File: src/rtl/mem_arbiter_pkg.sv
// Shared types for the cache-to-memory arbiter: RAM handshake state, word type,
// arbiter FSM states and the grant-owner tag used for round-robin fairness.
package mem_arbiter_pkg;

  typedef logic [31:0] word_t;

  typedef enum logic [1:0] {
    FREE   = 2'd0,
    BUSY   = 2'd1,
    ACCESS = 2'd2,
    ERROR  = 2'd3
  } ramstate_t;

  typedef enum logic [1:0] {
    MA_IDLE   = 2'd0,
    MA_IFETCH = 2'd1,
    MA_DREAD  = 2'd2,
    MA_DWRITE = 2'd3
  } mem_arb_state_t;

  typedef enum logic {
    ICACHE = 1'b0,
    DCACHE = 1'b1
  } arb_owner_t;

endpackage

File: src/rtl/mem_arbiter_if.sv
// Bundle of the icache, dcache and RAM-side signals seen by the arbiter.
// slave is the arbiter's view; master is the caches-plus-RAM environment.
interface mem_arbiter_if;
  import mem_arbiter_pkg::*;

  logic      iREN;
  word_t     iaddr;
  logic      iwait;
  word_t     iload;

  logic      dREN;
  logic      dWEN;
  word_t     daddr;
  word_t     dstore;
  logic      dwait;
  word_t     dload;

  logic      ramREN;
  logic      ramWEN;
  word_t     ramaddr;
  word_t     ramstore;
  word_t     ramload;
  ramstate_t ramstate;

  modport slave (
    input  iREN, iaddr, dREN, dWEN, daddr, dstore, ramload, ramstate,
    output iwait, iload, dwait, dload, ramREN, ramWEN, ramaddr, ramstore
  );

  modport master (
    output iREN, iaddr, dREN, dWEN, daddr, dstore, ramload, ramstate,
    input  iwait, iload, dwait, dload, ramREN, ramWEN, ramaddr, ramstore
  );

endinterface

File: src/rtl/mem_arbiter.sv
// Arbitrates icache fetches and dcache reads/writes onto a single-ported RAM.
// One grant at a time; every transaction passes through MA_IDLE for arbitration.
module mem_arbiter
  import mem_arbiter_pkg::*;
#(
  parameter logic RR_EN = 1'b1
) (
  input  logic          CLK,
  input  logic          nRST,
  mem_arbiter_if.slave  bus
);

  mem_arb_state_t state_q, state_d;
  arb_owner_t     last_grant_q, last_grant_d;
  mem_arb_state_t arb_next;
  logic           data_req;
  mem_arb_state_t data_state;

  always_ff @(posedge CLK or negedge nRST) begin
    if (!nRST) begin
      state_q      <= MA_IDLE;
      last_grant_q <= ICACHE;
    end else begin
      state_q      <= state_d;
      last_grant_q <= last_grant_d;
    end
  end

  // Writes beat reads on the data side; round-robin only matters when both caches ask.
  always_comb begin
    data_req   = bus.dWEN | bus.dREN;
    data_state = bus.dWEN ? MA_DWRITE : MA_DREAD;
    arb_next   = MA_IDLE;
    if (data_req && bus.iREN) begin
      if (RR_EN && (last_grant_q == DCACHE)) arb_next = MA_IFETCH;
      else                                   arb_next = data_state;
    end else if (data_req) begin
      arb_next = data_state;
    end else if (bus.iREN) begin
      arb_next = MA_IFETCH;
    end
  end

  always_comb begin
    state_d      = state_q;
    last_grant_d = last_grant_q;
    bus.iwait    = 1'b1;
    bus.dwait    = 1'b1;
    bus.iload    = '0;
    bus.dload    = '0;
    bus.ramREN   = 1'b0;
    bus.ramWEN   = 1'b0;
    bus.ramaddr  = '0;
    bus.ramstore = '0;

    case (state_q)
      MA_IDLE: state_d = arb_next;

      MA_IFETCH: begin
        bus.ramREN  = 1'b1;
        bus.ramaddr = bus.iaddr;
        // A withdrawn request abandons the access without a wait pulse, even on ACCESS.
        if (!bus.iREN) begin
          state_d = MA_IDLE;
        end else if (bus.ramstate == ACCESS) begin
          bus.iwait    = 1'b0;
          bus.iload    = bus.ramload;
          state_d      = MA_IDLE;
          last_grant_d = ICACHE;
        end
      end

      MA_DREAD: begin
        bus.ramREN  = 1'b1;
        bus.ramaddr = bus.daddr;
        if (!bus.dREN) begin
          state_d = MA_IDLE;
        end else if (bus.ramstate == ACCESS) begin
          bus.dwait    = 1'b0;
          bus.dload    = bus.ramload;
          state_d      = MA_IDLE;
          last_grant_d = DCACHE;
        end
      end

      MA_DWRITE: begin
        bus.ramWEN   = 1'b1;
        bus.ramaddr  = bus.daddr;
        bus.ramstore = bus.dstore;
        if (!bus.dWEN) begin
          state_d = MA_IDLE;
        end else if (bus.ramstate == ACCESS) begin
          bus.dwait    = 1'b0;
          state_d      = MA_IDLE;
          last_grant_d = DCACHE;
        end
      end

      default: state_d = MA_IDLE;
    endcase
  end

endmodule

File: src/flat_wrapper.sv
// flat-port wrapper written by rule: the top's interface ports become plain ports
module mem_arbiter_flat import mem_arbiter_pkg::*;
#(
  parameter logic RR_EN = 1'b1
)
  (CLK, nRST, bus_iREN, bus_iaddr, bus_dREN, bus_dWEN, bus_daddr, bus_dstore, bus_ramload, bus_ramstate, bus_iwait, bus_iload, bus_dwait, bus_dload, bus_ramREN, bus_ramWEN, bus_ramaddr, bus_ramstore);
  mem_arbiter_if bus_i ();
  input  logic CLK;
  input  logic nRST;
  input wire logic [$bits(bus_i.iREN)-1:0] bus_iREN;
  input wire logic [$bits(bus_i.iaddr)-1:0] bus_iaddr;
  input wire logic [$bits(bus_i.dREN)-1:0] bus_dREN;
  input wire logic [$bits(bus_i.dWEN)-1:0] bus_dWEN;
  input wire logic [$bits(bus_i.daddr)-1:0] bus_daddr;
  input wire logic [$bits(bus_i.dstore)-1:0] bus_dstore;
  input wire logic [$bits(bus_i.ramload)-1:0] bus_ramload;
  input wire logic [$bits(bus_i.ramstate)-1:0] bus_ramstate;
  output wire logic [$bits(bus_i.iwait)-1:0] bus_iwait;
  output wire logic [$bits(bus_i.iload)-1:0] bus_iload;
  output wire logic [$bits(bus_i.dwait)-1:0] bus_dwait;
  output wire logic [$bits(bus_i.dload)-1:0] bus_dload;
  output wire logic [$bits(bus_i.ramREN)-1:0] bus_ramREN;
  output wire logic [$bits(bus_i.ramWEN)-1:0] bus_ramWEN;
  output wire logic [$bits(bus_i.ramaddr)-1:0] bus_ramaddr;
  output wire logic [$bits(bus_i.ramstore)-1:0] bus_ramstore;
  assign bus_i.iREN = bus_iREN;
  assign bus_i.iaddr = bus_iaddr;
  assign bus_i.dREN = bus_dREN;
  assign bus_i.dWEN = bus_dWEN;
  assign bus_i.daddr = bus_daddr;
  assign bus_i.dstore = bus_dstore;
  assign bus_i.ramload = bus_ramload;
  assign bus_i.ramstate = bus_ramstate;
  assign bus_iwait = bus_i.iwait;
  assign bus_iload = bus_i.iload;
  assign bus_dwait = bus_i.dwait;
  assign bus_dload = bus_i.dload;
  assign bus_ramREN = bus_i.ramREN;
  assign bus_ramWEN = bus_i.ramWEN;
  assign bus_ramaddr = bus_i.ramaddr;
  assign bus_ramstore = bus_i.ramstore;
  mem_arbiter #(.RR_EN(RR_EN)) u_core (.CLK(CLK), .nRST(nRST), .bus(bus_i));
endmodule
File: config.mk
export PLATFORM = asap7
export DESIGN_NAME = mem_arbiter_flat
export DESIGN_NICKNAME = d
export VERILOG_FILES = /design/src/rtl/mem_arbiter_pkg.sv /design/src/rtl/mem_arbiter_if.sv /design/src/rtl/mem_arbiter.sv /design/src/flat_wrapper.sv
export SDC_FILE = /design/constraint.sdc
export NUM_CORES = 1
export LEC_CHECK = 0
export ABC_CLOCK_PERIOD_IN_PS = 310
export BUFFER_PORTS_ARGS = -buffer_cell BUFx4_ASAP7_75t_R
export CORE_MARGIN = 1
export CORE_UTILIZATION = 34
export CORNER = BC
export CTS_CLUSTER_SIZE = 8
export DETAILED_ROUTE_END_ITERATION = 8
export PLACE_DENSITY_LB_ADDON = 0.15
export RECOVER_POWER = 25
export SLEW_MARGIN = 10
export SYNTH_ARGS = -nofsm -noshare
export SYNTH_HDL_FRONTEND = slang
export SYNTH_SLANG_ARGS = --single-unit
File: constraint.sdc
# times in ps, capacitances in fF
create_clock -name CLK -period 310 [get_ports CLK]
set_clock_uncertainty 10 [all_clocks]
set_input_delay 31 -clock CLK [delete_from_list [all_inputs] [get_ports CLK]]
set_output_delay 31 -clock CLK [all_outputs]
set_load 1 [all_outputs]
After elaboration in Yosys (flattened, before gate mapping)

Index checks and enable logic that the tools add are counted.

Reductions and logical operators: 6
Bitwise gates (word level): 1
Equality and inequality tests: 8
Muxes and demuxes: 31

Operators with widths:

| kind                 | number |
|---|---|
| $mux W32             | 6 |
| $pmux W32 S2         | 1 |
| $mux W1              | 14 |
| $mux W2              | 7 |
| $pmux W2 S4          | 1 |
| $eq A2 B2 Y1 const B | 3 |
| $ne A2 B2 Y1 const B | 3 |
| $reduce_and A5 Y1    | 1 |
| $reduce_or A2 Y1     | 2 |
| $pmux W1 S3          | 1 |
| $reduce_bool A3 Y1   | 1 |
| $eq A2 B1 Y1 const B | 1 |
| $logic_not A2 Y1     | 1 |
| $ne A2 B1 Y1 const B | 1 |
| $pmux W1 S2          | 1 |
| $logic_and A1 B1 Y1  | 1 |
| $or A1 B1 Y1         | 1 |

Register bits after elaboration: 3
Word-level logic and storage cells: 48
Output and inout bits: 132
Bits of input ports: 135

Longest topological paths before layout

Depth after elaboration: 4
Gate-level depth with buffers: 4
Gate-level depth less buffers: 4

Worst setup path after synthesis

OpenSTA, ideal clock, no wires.

Path type: register to output
From: reg u_core.state_q[0]
To: out bus_iload[0]
Path buffers: 1
Data required time: 269.0 ps
Slack: 122.0 ps
Cell stages (with the launch flop): 5
Arrival time: 147.0 ps
Cells stage by stage: DFFASRHQNx1 -> INVx4 -> AND5x2 -> BUFx3 -> AND2x2

Longest elaborated chain between the ends: 2

Ends and longest elaborated chain:

| what                     | RTL line           | source |
|---|---|---|
| start: declaration       | mem_arbiter.sv:13  | `mem_arb_state_t state_q, state_d;` |
| start signal: assignment | mem_arbiter.sv:24  | `state_q <= state_d;` |
| $eq A2 B1 Y1             | mem_arbiter.sv:56  | `case (state_q)` |
| $mux W32                 | mem_arbiter.sv:56  |  |
| end: declaration         | flat_wrapper.sv:19 | `output wire logic [$bits(bus_i.iload)-1:0] bus_iload;` |

Every way passes these cells.

Final worst setup path

From: reg u_core.state_q[1]
To: out bus_ramstore[5]

Longest elaborated chain between the ends: 2

Ends and longest elaborated chain:

| what             | RTL line           | source |
|---|---|---|
| $eq A2 B2 Y1     | mem_arbiter.sv:56  |  |
| $mux W32         | mem_arbiter.sv:56  |  |
| end: declaration | flat_wrapper.sv:25 | `output wire logic [$bits(bus_i.ramstore)-1:0] bus_ramstore;` |

Every way passes these cells.

==> results.tsv <==
stage	metric	value	unit
layout	diodes	0	
floorplanning	core_area	59.19	um2
sta	worst_slew_pin_slew	107.2	ps
cts	cts_resized	0	
pwr	ir_drop	4642	uV
placement	hpwl	958.8	um
setup_path	arrival	241	ps
placement	io_buffers	266	
sta	rsz0062_at_grt	false	
route	wl	1.077	mm
global_routing	gr-total-overflow	0	
logic_synthesis	yosys_warnings	1	
route	dr.pass1.iters	3	
route	wl_m4	198	um
cts	cts_buffers	3	
cts	root_buffer	BUFx2	
cts	clk_path_buf_depth	2	
flow_run	drv_cap	0	
route	post_drt_wl_per_cell	2.055	um
global_routing	grt_first_pass_wirelength	1.611	mm
layout	drive_gt1_frac	0.7799	
floorplanning	dieWidth	9.907	um
global_routing	grt_max_degree	39	
floorplanning	dieHeight	9.907	um
sta	period_share	0.9087	
cts	cts_tree	built	
sta	max_freq	3550	MHz
pwr	leakagePower	38.60	nW
route	drt-m2-wl	301	um
layout	final_nets	604	
global_routing	grt_util_m4	0.09715	
cts	insertion_delay	25	ps
global_routing	grt_pass1_vias	3140	
floorplanning	num_io_pins	267	
floorplanning	rows	28	
layout	final_core_utilization	0.8261	
sta	slew_headroom	0.6650	
global_routing	busiest_layer	M3	
route	dr.first_iter.drc_count	49	
route	route.m3.wl	434	um
layout	area_growth	130.0	%
global_routing	grt_usage	0.1287	
route	vias	3167	
setup_path	crit_type	flop to output port	
setup_path	startpoint_type	flop	
sta	maxSlewViolCount	0	
floorplanning	initial_core_util	0.3591	
global_routing	grtUsagem3	0.2259	
sta	setup_viol	0	
sta	fin_crit	281.7	ps
cts	cts_setup_buffers	0	
outcome	outcome	complete, no violations	
sta	worst_slack	28.30	ps
placement	gp_congestion	0.6295	
setup_path	cp_data_required_time	269	ps
logic_synthesis	ys_seq_area_frac	0.05350	
global_routing	m2_usage	0.2235	
setup_path	critPathMaxFanout	38	
min_path	hold_class	input port to asynchronous set/reset pin	
route	vias_per_cell	6.044	
sta	finalSetupTns	0	ps
cts	ctsHoldBuffers	1	
pwr	p_per_area	13590	mW/mm2
cts	clkSinkCount	3	
logic_synthesis	yosysUniqueCellTypes	25	
cts	cts.clk_slew.worst_paths	7	ps
route	post-route-drc-count	0	
setup_path	crit_path_end_kind	output port	
route	drtAntennaViolNets	0	
logic_synthesis	synth_cells	214	
logic_synthesis	ys_ff_latch	3	
logic_synthesis	syn_area_per_cell	0.09934	um2
logic_synthesis	syn_area	21.26	um2
cts	htreeDepth	1	
placement	dp_slack	71.01	ps
floorplanning	dieArea	98.15	um2
sta	final_hold_viol_count	0	
==> Yosys cell counts (all sizes together) <==
cell type | instances | share of area
AND4 | 1 | 0.0055
NAND3 | 1 | 0.0075
AO221 | 1 | 0.0069
AND2 | 78 | 0.38
NOR2 | 1 | 0.0069
NAND2 | 1 | 0.0041
AND3 | 55 | 0.23
OR3 | 1 | 0.0041
DFFASRHQN | 3 | 0.053
XOR2 | 1 | 0.0075
AO31 | 1 | 0.011
OR2 | 1 | 0.0041
BUF | 21 | 0.082
OA211 | 5 | 0.027
TIEHI | 1 | 0.0021
AND5 | 1 | 0.014
AO21 | 34 | 0.14
INV | 7 | 0.019
==> registers in the layout (all words and copies together) (netlist names) <==
name and cells:
u_core.last_grant_q 1, u_core.state_q 2
==> placed cells by master, fill, tap and decap left out, types with 3 or more instances in the layout <==
cell         count
AND2x4          21
TIEHIx1          3
AO21x1          34
BUFx4          266
AND2x2          57
BUFx2            6
DFFASRHQNx1      3
AND3x1          55
OA211x2          5
INVx1            4
==> per-layer routing <==
layer | vias to the layer above | part of all wire
M7 | - | 0
M6 | 0 | 0
M5 | 2 | 0.13
M4 | 157 | 0.18
M3 | 335 | 0.40
M2 | 1445 | 0.28
M1 | 1228 | -
==> per-stage QoR <==
stage / cell area [um2] / power [mW] / std cells / hold WS [ps]
after CTS: 48.92 / 0.6667 / 524 / 4.044
after global placement: 48.55 / 0.6368 / 519 / 18.74
final: 48.90 / 0.6645 / 524 / 4.072
after global routing: 48.90 / 0.6864 / 524 / 3.544
after floorplan: 21.35 / 0.3638 / 216 / 4.097
after detailed placement: 48.55 / 0.6417 / 519 / 18.86
==> final cells by class <==
cell class	instances	area (um2)
well taps	56	1.633
tie cells	3	0.1312
inverters	7	0.3937
flip-flops and latches	3	1.137
repair buffers	269	27.38
fillers	310	10.29
multi-input cells	182	17.93
clock buffers	4	0.2916
==> final timing paths <==
path / start / slack (ps) / depth (start not counted) / to
max: u_core.state_q[1] / 28 / 4 / bus_ramstore[5]
min: nRST / 4 / 2 / u_core.state_q[0]
max reg2reg: u_core.state_q[1] / 59 / 4 / u_core.state_q[0]
min reg2reg: u_core.last_grant_q / 56 / 2 / u_core.last_grant_q
max in group asynchronous: nRST / 275 / 2 / u_core.state_q[1]
min in group CLK: bus_dWEN / 35 / 3 / u_core.state_q[0]
==> cell families after synthesis <==
family                 share of synthesized area
other                                   0.002058
XOR/XNOR                                0.007545
flip-flops                               0.05350
AND/OR/NAND/NOR                           0.6509
buffers and inverters                     0.1008
AO/OA/AOI/OAI                             0.1852
==> critical path: stages, from the launching register on <==
cell and delay [ps]:
DFFASRHQNx1 43, BUFx2 54, NOR2x2 59, AND2x2 30
BUFx4 19
==> power breakdown <==
group | internal (mW) | total, mW | switching (mW)
registers | 0.0223 | 0.0326 | 0.0103
logic | 0.373 | 0.608 | 0.235
clock network | 0.0168 | 0.0241 | 0.00734
total | 0.412 | 0.665 | 0.252
Note: power is estimated with default switching activity, not from simulation.
